==> config.mk <==
export PLATFORM = ihp-sg13g2
export DESIGN_NAME = instr_exec_unit
export DESIGN_NICKNAME = d
export VERILOG_FILES = /design/src/rtl/instr_exec_unit.sv
export SDC_FILE = /design/constraint.sdc
export NUM_CORES = 1
export LEC_CHECK = 0
export BUFFER_PORTS_ARGS = -buffer_cell sg13g2_buf_2
export CAP_MARGIN = 15
export CORE_UTILIZATION = 45
export CTS_CLUSTER_DIAMETER = 30
export DETAILED_ROUTE_END_ITERATION = 10
export PLACE_DENSITY = 0.69
export SLEW_MARGIN = 40
export SYNTH_ARGS = -nofsm -noshare
export SYNTH_HDL_FRONTEND = slang
export SYNTH_SLANG_ARGS = --single-unit
==> constraint.sdc <==
create_clock -name CLOCK -period 6.07 [get_ports CLOCK]
set_clock_uncertainty 0.15 [all_clocks]
set_input_delay 1.214 -clock CLOCK [delete_from_list [all_inputs] [get_ports CLOCK]]
set_output_delay 1.214 -clock CLOCK [all_outputs]
set_load 0.005 [all_outputs]
==> src/rtl/instr_exec_unit.sv <==
// instr_exec_unit: decode/execute stage fed by the instruction fetch unit.
// Executes 4-bit codes ([3:2] opcode, [1:0] register index) on a 4-entry
// register file. INC/ADD/SHL finish in one cycle. MUL is a shift-add
// multiplier that takes DATA_W steps, and Stall holds fetch while it runs.
// Optional build macro IEU_RETIRE_COUNT_EN adds a 16-bit retired-instruction
// counter. Without it, Retire_Count is tied to zero.
module instr_exec_unit #(
   parameter int DATA_W = 8
) (
   input  logic              CLOCK,
   input  logic              RESET,
   input  logic [3:0]        Instruction_Code,
   input  logic              Instr_Valid,
   output logic              Stall,
   output logic              Retire,
   output logic              Zero_Flag,
   output logic              Carry_Flag,
   input  logic [1:0]        Dbg_Sel,
   output logic [DATA_W-1:0] Dbg_Data,
   output logic [15:0]       Retire_Count
);

   localparam int CNT_W = $clog2(DATA_W + 1);

   localparam logic [1:0] OP_INC = 2'b00;
   localparam logic [1:0] OP_ADD = 2'b01;
   localparam logic [1:0] OP_SHL = 2'b10;
   localparam logic [1:0] OP_MUL = 2'b11;

   typedef enum logic {
      ST_RUN      = 1'b0,
      ST_MUL_BUSY = 1'b1
   } state_t;

   // Architectural state
   logic [DATA_W-1:0]   rf_q [4];
   logic                d_valid_q;
   logic [3:0]          d_code_q;
   state_t              state_q;
   logic                retire_q;
   logic                zero_q;
   logic                carry_q;

   // Multiplier working registers
   logic [2*DATA_W-1:0] mcand_q;
   logic [DATA_W-1:0]   mplier_q;
   logic [2*DATA_W-1:0] acc_q;
   logic [CNT_W-1:0]    cnt_q;

   // Decode of the D register
   logic [1:0]          d_op;
   logic [1:0]          d_r;
   logic                stall_w;
   logic                mul_last;
   logic                mul_start;
   logic                exec_single;
   logic                accept;
   logic                retire_d;

   // Single-cycle ALU results
   logic [DATA_W-1:0]   opnd;
   logic [DATA_W:0]     sum_ext;
   logic [DATA_W-1:0]   alu_res;
   logic                alu_carry;
   logic [1:0]          wr_idx;

   // One shift-add step of the multiplier
   logic [2*DATA_W-1:0] acc_step;
   logic [DATA_W-1:0]   mul_res;
   logic                mul_carry;

   // Decode and handshake. The final MUL step frees D, so the code that fetch
   // has been holding is accepted at that same edge.
   always_comb begin
      d_op        = d_code_q[3:2];
      d_r         = d_code_q[1:0];
      stall_w     = d_valid_q && (d_op == OP_MUL);
      mul_last    = (state_q == ST_MUL_BUSY) && (cnt_q == CNT_W'(DATA_W - 1));
      mul_start   = (state_q == ST_RUN) && stall_w;
      exec_single = (state_q == ST_RUN) && d_valid_q && (d_op != OP_MUL);
      accept      = Instr_Valid && (!stall_w || mul_last);
      retire_d    = exec_single || mul_last;
   end

   // Single-cycle ALU. Operands are read from the register file as it stands
   // at the execute edge, so dependent back-to-back ops need no forwarding.
   always_comb begin
      opnd      = rf_q[d_r];
      sum_ext   = '0;
      alu_res   = '0;
      alu_carry = 1'b0;
      wr_idx    = d_r;
      case (d_op)
         OP_INC: begin
            sum_ext   = {1'b0, opnd} + (DATA_W + 1)'(1);
            alu_res   = sum_ext[DATA_W-1:0];
            alu_carry = sum_ext[DATA_W];
         end
         OP_ADD: begin
            sum_ext   = {1'b0, rf_q[0]} + {1'b0, opnd};
            alu_res   = sum_ext[DATA_W-1:0];
            alu_carry = sum_ext[DATA_W];
            wr_idx    = 2'd0;
         end
         OP_SHL: begin
            alu_res   = {opnd[DATA_W-2:0], 1'b0};
            alu_carry = opnd[DATA_W-1];
         end
         default: begin
            alu_res   = '0;
            alu_carry = 1'b0;
         end
      endcase
   end

   // Multiplier step: add the shifted multiplicand when the current multiplier bit is set
   always_comb begin
      acc_step  = mplier_q[0] ? (acc_q + mcand_q) : acc_q;
      mul_res   = acc_step[DATA_W-1:0];
      mul_carry = |acc_step[2*DATA_W-1:DATA_W];
   end

   // Main sequential block: D register, RUN/MUL_BUSY FSM, writeback and flags
   always_ff @(posedge CLOCK or negedge RESET) begin
      if (!RESET) begin
         for (int i = 0; i < 4; i++) begin
            rf_q[i] <= '0;
         end
         d_valid_q <= 1'b0;
         d_code_q  <= '0;
         state_q   <= ST_RUN;
         retire_q  <= 1'b0;
         zero_q    <= 1'b0;
         carry_q   <= 1'b0;
         mcand_q   <= '0;
         mplier_q  <= '0;
         acc_q     <= '0;
         cnt_q     <= '0;
      end else begin
         retire_q <= 1'b0;

         // D register: load on accept. Otherwise it goes empty once its
         // instruction has left (a bubble). It holds while a MUL is in flight.
         if (accept) begin
            d_valid_q <= 1'b1;
            d_code_q  <= Instruction_Code;
         end else if (!stall_w || mul_last) begin
            d_valid_q <= 1'b0;
         end

         case (state_q)
            ST_RUN: begin
               if (exec_single) begin
                  rf_q[wr_idx] <= alu_res;
                  zero_q       <= (alu_res == '0);
                  carry_q      <= alu_carry;
                  retire_q     <= 1'b1;
               end else if (mul_start) begin
                  mcand_q  <= {{DATA_W{1'b0}}, rf_q[0]};
                  mplier_q <= rf_q[d_r];
                  acc_q    <= '0;
                  cnt_q    <= '0;
                  state_q  <= ST_MUL_BUSY;
               end
            end
            ST_MUL_BUSY: begin
               acc_q    <= acc_step;
               mcand_q  <= {mcand_q[2*DATA_W-2:0], 1'b0};
               mplier_q <= {1'b0, mplier_q[DATA_W-1:1]};
               cnt_q    <= cnt_q + CNT_W'(1);
               if (mul_last) begin
                  rf_q[0]  <= mul_res;
                  zero_q   <= (mul_res == '0);
                  carry_q  <= mul_carry;
                  retire_q <= 1'b1;
                  state_q  <= ST_RUN;
               end
            end
            default: state_q <= ST_RUN;
         endcase
      end
   end

`ifdef IEU_RETIRE_COUNT_EN
   logic [15:0] retire_cnt_q;

   // Retired-instruction counter. It advances at the edge that raises Retire and wraps naturally.
   always_ff @(posedge CLOCK or negedge RESET) begin
      if (!RESET) begin
         retire_cnt_q <= 16'h0000;
      end else if (retire_d) begin
         retire_cnt_q <= retire_cnt_q + 16'h0001;
      end
   end

   assign Retire_Count = retire_cnt_q;
`else
   assign Retire_Count = 16'h0000;
`endif

   assign Stall      = stall_w;
   assign Retire     = retire_q;
   assign Zero_Flag  = zero_q;
   assign Carry_Flag = carry_q;
   assign Dbg_Data   = rf_q[Dbg_Sel];

endmodule

---- After elaboration in Yosys (flattened, before gate mapping) ----
Cells that the tools add are included.
word-level totals
  logic and storage cells ................. 95
  output and inout bits ................... 28
  input port bits ......................... 9
  flip-flop bits (word level) ............. 85
operators by class
  reductions and logical operators ........ 17
  equality and inequality tests ........... 9
  mux-type cells .......................... 43
  bitwise gates (word level) .............. 4
  order comparisons ....................... 4
  $add $sub $neg .......................... 4
operators with widths
  operator             count
  $mux 16              5
  $mux 8               8
  $pmux 16 s2          2
  $bmux 8 s2           2
  $bwmux 32            1
  $mux 32              1
  $pmux 8 s2           2
  $pmux 8 s3           1
  $add 16x16->16       1
  $demux 8 s2          1
  $logic_not 8->1      2
  $mux 1               11
  $add 8x1->9 const B  1
  $add 8x8->9          1
  $ge 3x3->1 const B   3
  $not 2->3            3
  $mux 4               2
  $ne 2x2->1 const B   4
  $pmux 1 s2           4
  $pmux 4 s2           1
  $reduce_or 8->1      1
  $logic_and 1x1->1    7
  $reduce_and 2->1     3
  $add 4x1->4 const B  1
  other kinds (12)     13

---- Longest topological paths before layout ----
Gate-level depths: netlist of run 1.
  depth after elaboration ................. 10
  depth in mapped cells ................... 15
  mapped depth without buffers ............ 11

---- Least setup slack after synthesis of run 1 ----
OpenSTA, ideal clock, no wires.
  path kind ............................... input -> output
  start point ............................. in Dbg_Sel[0]
  end point ............................... out Dbg_Data[0]
  stages on the path ...................... 2
  buffers on the path ..................... 1
  data arrival time ....................... 1.768 ns
  path slack .............................. 2.938 ns
  data required time ...................... 4.706 ns
  cell sequence ........................... buf_1 -> mux4_1
between the ends
  cells in the longest elaborated chain, start to end .. 4
RTL lines
  item                                       line  text
  start, declared                            18    input logic [1:0] Dbg_Sel,
  $not 2->3 (implied by the code)            205   assign Dbg_Data = rf_q[Dbg_Sel];
  $bmux 8 s2                                 205
  $mux 8 (implied by the code) (2 in a row)  205
  end, declared                              19    output logic [DATA_W-1:0] Dbg_Data,
No other way between the ends. The select of a mux whose other input is x is not followed.

---- Worst setup path in the final report of run 1 ----
  start point ............................. in Dbg_Sel[0]
  end point ............................... out Dbg_Data[5]
The elaborated chain is that of the path after synthesis.

==> results.yml, run 1 <==
run_status:
  status: "finished with violations"
  violations: "max-fanout violations"
clocking:
  cts_buffer_depth: 2
  cts_tree: "built"
  cts_resized: 0
  clk_latency_ns: 0.30
  cts_made_buffers: 17
  clockRootBuffer: "buf_8"
  cts.sink_count: 85
  path_clk_slew_ns: 0.03
  post-cts-setup-buffer-count: 0
  holdBufCountCts: 0
  htreeDepth: 4
synth:
  avgSynthCellArea_um2: 14.6
  synth-seq-cells: 85
  synth_area_leaders: "dfrbpq_1 (38%), o21ai_1 (6.3%), nand2_1 (6.2%)"
  synth_comb_area_leader: "simple AND/OR/NAND/NOR gates"
  muxShareOfSynthArea_pct: 7.87
  synthCells: 750
  synth_warnings: 1
  synth.top_cell.area_share_pct: 38.0
  synth_ff_type: "dfrbpq_1"
  synth_compound_area_share_pct: 16.2
  synthSimpleGateAreaFrac_pct: 24.1
  synth-xor-area-share_pct: 4.37
  netlist_area_um2: 11000
  synth_seq_area_share_pct: 38.0
  synth_cell_types: 36
  synth_top_area_cell: "dfrbpq_1"
setup_path:
  start_kind: "primary input"
  crit_path_max_incr_delay_ns: 0.29
  critical_path_required_ns: 4.71
  criticalPathCategory: "in2out"
  cp-end-kind: "output pin"
  cp_common_cell: "buf_2"
  crit_arrival_ns: 1.79
  worstPathCellList: "buf_2 > mux4_1 > buf_2"
  critPathMaxFanout: 8
  critical-path-slowest-cell: "mux4_1"
routing:
  ant_nets: 0
  drc: 0
  drtPass1Iterations: 4
  vias_per_cell: 6.82
  vias: 5333
  wl_per_cell_um: 26.7
  drtIter0Drc: 404
  drt_wl_total_mm: 20.9
floorplanning:
  coreArea_um2: 23500
  ios: 37
  die_x_um: 191
  rows: 40
  die_y_um: 191
  start_util_pct: 46.7
  nWellTaps: 0
  dieArea_um2: 36500
placement:
  portBuffers: 20
  dpl.cell_count: 754
  dp_hpwl_mm: 16.3
  routabilityCongestion: 0.545
grt:
  grt_antenna_before_repair: 0
  grtUsageTotal_pct: 7.82
  grt_pass1_wl_mm: 33.5
  grt_max_degree: 17
  overflow: 0
  grt_pass1_vias: 5229
power_and_ir_drop:
  powerDensity_nw_per_um2: 243
  max-vdd-ir-drop_mv: 2.20
  leakage_nw: 806
timing:
  period_minus_slack_ns: 3.15
  finalHoldViolCount: 0
  max_freq_mhz: 318
  finalCritPeriodShare_pct: 51.9
  max_slew.worst_pin.slew_ns: 0.547
  grt_setup_unrepaired: "no"
  fanout_violations: 1
  max_slew_margin_pct: 78.2
  slew_viol_final: 0
  fin_tns_setup_ns: 0
  setup_violations: 0
layout:
  syn2layout_area_growth_pct: 5.95
  final_cells: 782
  fin_util_pct: 49.4
  layout_common_cells: "nand2_1 (93), dfrbpq_1 (85), o21ai_1 (76)"
  diodes: 0
  fin_nets: 782
  nFillCells: 1370
  drive_gt1_share_pct: 5.50
  final_common_cell: "nand2_1"
flow_run:
  drv_cap: 0
worst_hold_path:
  hp-class: "reg2reg"
==> state kept, by name, indices dropped and copies added, names as in the netlist, 4 cells and up <==
signal and cells:
rf_q 32, acc_q 16, mcand_q 16, mplier_q 8, cnt_q 4, d_code_q 4
==> Yosys cell counts (7+ instances only) <==
library cell,number
or2_1,9
a21o_1,18
buf_1,62
buf_4,8
dfrbpq_1,85
nor3_1,23
a21oi_1,61
inv_1,30
and2_1,14
xor2_1,12
xnor2_1,21
mux4_1,16
buf_2,12
or3_1,8
nand2_1,93
a221oi_1,8
nor4_1,7
nand4_1,12
nor2_1,61
and3_1,8
mux2_1,14
nand3_1,37
nand2b_1,10
a22oi_1,16
o21ai_1,76
==> metrics by stage <==
stage	worst slack, ns	total power, mW	hold slack (ns)	instance area [um^2]
after floorplan	2.94	2.03	0.118	11100
after global placement	2.94	2.18	0.124	10800
after detailed placement	2.92	2.23	0.127	10800
after CTS	2.91	2.82	0.127	11600
after global routing	2.88	2.99	0.154	11600
final	2.92	2.83	0.133	11600
==> critical path: cells and delay by family <==
family / cells / cell delay, ns
buffers and inverters: 2 / 0.28
muxes: 1 / 0.29
==> final cells by class <==
cell class	instances	area (um^2)	share of cell area, %
clock buffer	17	749	6.45
timing repair buffer	77	595	5.12
multi-input combinational	545	5760	49.5
inverter	31	181	1.56
clock inverter	11	59.9	0.515
sequential	85	4160	35.8
tie	16	116	0.999
==> layer usage <==
metal	wire length (um)	up-vias	track usage [%]
Metal1	-	2702	-
Metal2	10700	2448	19.6
Metal3	9240	183	12.2
Metal4	949	0	0.268
Metal5	0	-	0
==> where the power goes <==
part | internal [mW] | switching, mW
clock network | 0.400 | 0.181
registers | 1.07 | 0.177
logic | 0.408 | 0.597
==> final timing paths <==
path / end / slack (ns) / depth (start not counted) / start
min in group asynchronous: cnt_q[0]$_DFFE_PN0P_ / 0.97 / 1 / RESET
min: mplier_q[0]$_DFFE_PN0P_ / 0.13 / 2 / mplier_q[1]$_DFFE_PN0P_
max in group asynchronous: d_code_q[1]$_DFFE_PN0P_ / 3.62 / 6 / RESET
max reg2reg: Zero_Flag$_DFFE_PN0P_ / 3.17 / 13 / d_code_q[0]$_DFFE_PN0P_
min reg2reg: mplier_q[0]$_DFFE_PN0P_ / 0.13 / 2 / mplier_q[1]$_DFFE_PN0P_
max: Dbg_Data[5] / 2.92 / 3 / Dbg_Sel[0]
==> logic make-up after synthesis <==
logic type | after synthesis
AO/OA/AOI/OAI | 180
XOR/XNOR | 33
buffers and inverters | 119
flip-flops | 85
multiplexers | 30
other | 1
AND/OR/NAND/NOR | 302
Note: power is estimated with default switching activity, not from simulation.
==> inputs of run 2 (changes only) <==
Clock period 6.07 ns to 3 ns, I/O delays scaled along.
==> results.yml, run 2 (synthesis results as in run 1) <==
layout:
  fin_util_pct: 49.4
  final_common_cell: "nand2_1"
  fin_nets: 781
  largest_register: "rf_q"
  final_cells: 781
  top_regs: "rf_q (32), acc_q (16), mcand_q (16)"
  syn2layout_area_growth_pct: 5.90
  regArea_um2: 4160
  layout_common_cells: "nand2_1 (93), dfrbpq_1 (85), o21ai_1 (76)"
  multi_input_area_um2: 5760
  drive_gt1_share_pct: 5.63
  largest_reg_flops: 32
  diodes: 0
  nFillCells: 1329
setup_path:
  criticalPathCategory: "reg2reg"
  critical_path_required_ns: 3.02
  critPathMaxFanout: 8
  cp-end-kind: "flip-flop"
  start_kind: "flip-flop"
  crit_arrival_ns: 2.47
timing:
  max_slew_margin_pct: 79.2
  fin_tns_setup_ns: 0
  setup_violations: 0
  fanout_violations: 1
  max_slew.worst_pin.slew_ns: 0.523
  period_minus_slack_ns: 2.46
  finalCritPeriodShare_pct: 81.8
  max_freq_mhz: 407
  slew_viol_final: 0
  grt_setup_unrepaired: "no"
  whs_ns: 0.143
  finalHoldViolCount: 0
routing:
  drt_wl_total_mm: 21.2
  drtPass1Iterations: 5
  wl_metal4_mm: 1.14
  dr_wl_metal3_mm: 9.28
  vias_per_cell: 7.00
  drc: 0
  vias: 5469
  metal2_length_mm: 10.8
  wl_per_cell_um: 27.1
  ant_nets: 0
  drtIter0Drc: 381
grt:
  grt_max_degree: 17
  overflow: 0
  grt_pass1_vias: 5251
  grtUsageTotal_pct: 7.95
  grt_antenna_before_repair: 0
  grt_pass1_wl_mm: 34.2
floorplanning:
  coreArea_um2: 23500
  nWellTaps: 0
  die_y_um: 191
  die_x_um: 191
  start_util_pct: 46.7
  rows: 40
  dieArea_um2: 36500
  ios: 37
run_status:
  violations: "max-fanout violations"
  status: "finished with violations"
worst_hold_path:
  hp-class: "reg2reg"
placement:
  dpl.cell_count: 753
  routabilityCongestion: 0.546
  dp_hpwl_mm: 16.2
  portBuffers: 20
clocking:
  post-cts-setup-buffer-count: 0
  clk_latency_ns: 0.30
  cts.sink_count: 85
  holdBufCountCts: 0
  cts_made_buffers: 17
  cts_tree: "built"
  cts_resized: 0
  htreeDepth: 4
  cts_buffer_depth: 2
  path_clk_slew_ns: 0.03
  clockRootBuffer: "buf_8"
flow_run:
  drv_cap: 0
power_and_ir_drop:
  finalPower_mw: 5.72
  max-vdd-ir-drop_mv: 6.89
  powerDensity_nw_per_um2: 492
  leakage_nw: 812
## run 2: cell count changes in the layout (fill, tap and decap cells not counted)
| cell | before | now |
|---|---|---|
| buf_2 | 20 | 21 |
| buf_1 | 57 | 55 |
## run 2: final cells by class
cell class	instances	area share, %
multi-input combinational	545	49.6
sequential	85	35.8
clock buffer	17	6.45
timing repair buffer	76	5.07
inverter	31	1.56
tie	16	0.999
clock inverter	11	0.515
## run 2: power by group
part / switching (mW) / internal, mW
sequential: 0.349 / 2.16
combinational: 1.21 / 0.825
clock: 0.371 / 0.809
## run 2: layer usage
metal	share of wire, %	GRT usage (%)	vias up
Metal1	-	-	2705
Metal4	5.4	0.231	0
Metal5	0	0	-
Metal2	51	20.4	2536
Metal3	44	12.0	228
## run 2: worst max-delay path: stages (launching register included)
cell and delay, ns:
dfrbpq_1 0.35, mux4_1 0.32, buf_1 0.14, a21o_1 0.15
a221oi_1 0.21, o21ai_1 0.15, a221oi_1 0.17, a21o_2 0.13
xor2_1 0.07, a22oi_1 0.23, nand4_1 0.14, a22oi_1 0.10
## run 2: metrics by stage
| stage | setup slack [ns] | area (um^2) |
|---|---|---|
| 3_5_place_dp | 0.618 | 10800 |
| 6_report | 0.545 | 11600 |
| 4_1_cts | 0.597 | 11600 |
| 5_1_grt | 0.424 | 11600 |
| 2_1_floorplan | 0.996 | 11100 |
| 3_3_place_gp | 0.697 | 10800 |
## run 2: path summary, 6_finish.rpt
kind / slack (ns) / startpoint / depth (start not counted) / to
worst min register to register: 0.14 / mplier_q[1]$_DFFE_PN0P_ / 2 / mplier_q[0]$_DFFE_PN0P_
max in group asynchronous: 1.61 / RESET / 4 / mcand_q[7]$_DFFE_PN0P_
worst max-delay path: 0.54 / d_code_q[0]$_DFFE_PN0P_ / 11 / Zero_Flag$_DFFE_PN0P_
worst min-delay path: 0.14 / mplier_q[1]$_DFFE_PN0P_ / 2 / mplier_q[0]$_DFFE_PN0P_
min in group asynchronous: 0.38 / RESET / 1 / mplier_q[6]$_DFFE_PN0P_
worst max register to register: 0.54 / d_code_q[0]$_DFFE_PN0P_ / 11 / Zero_Flag$_DFFE_PN0P_
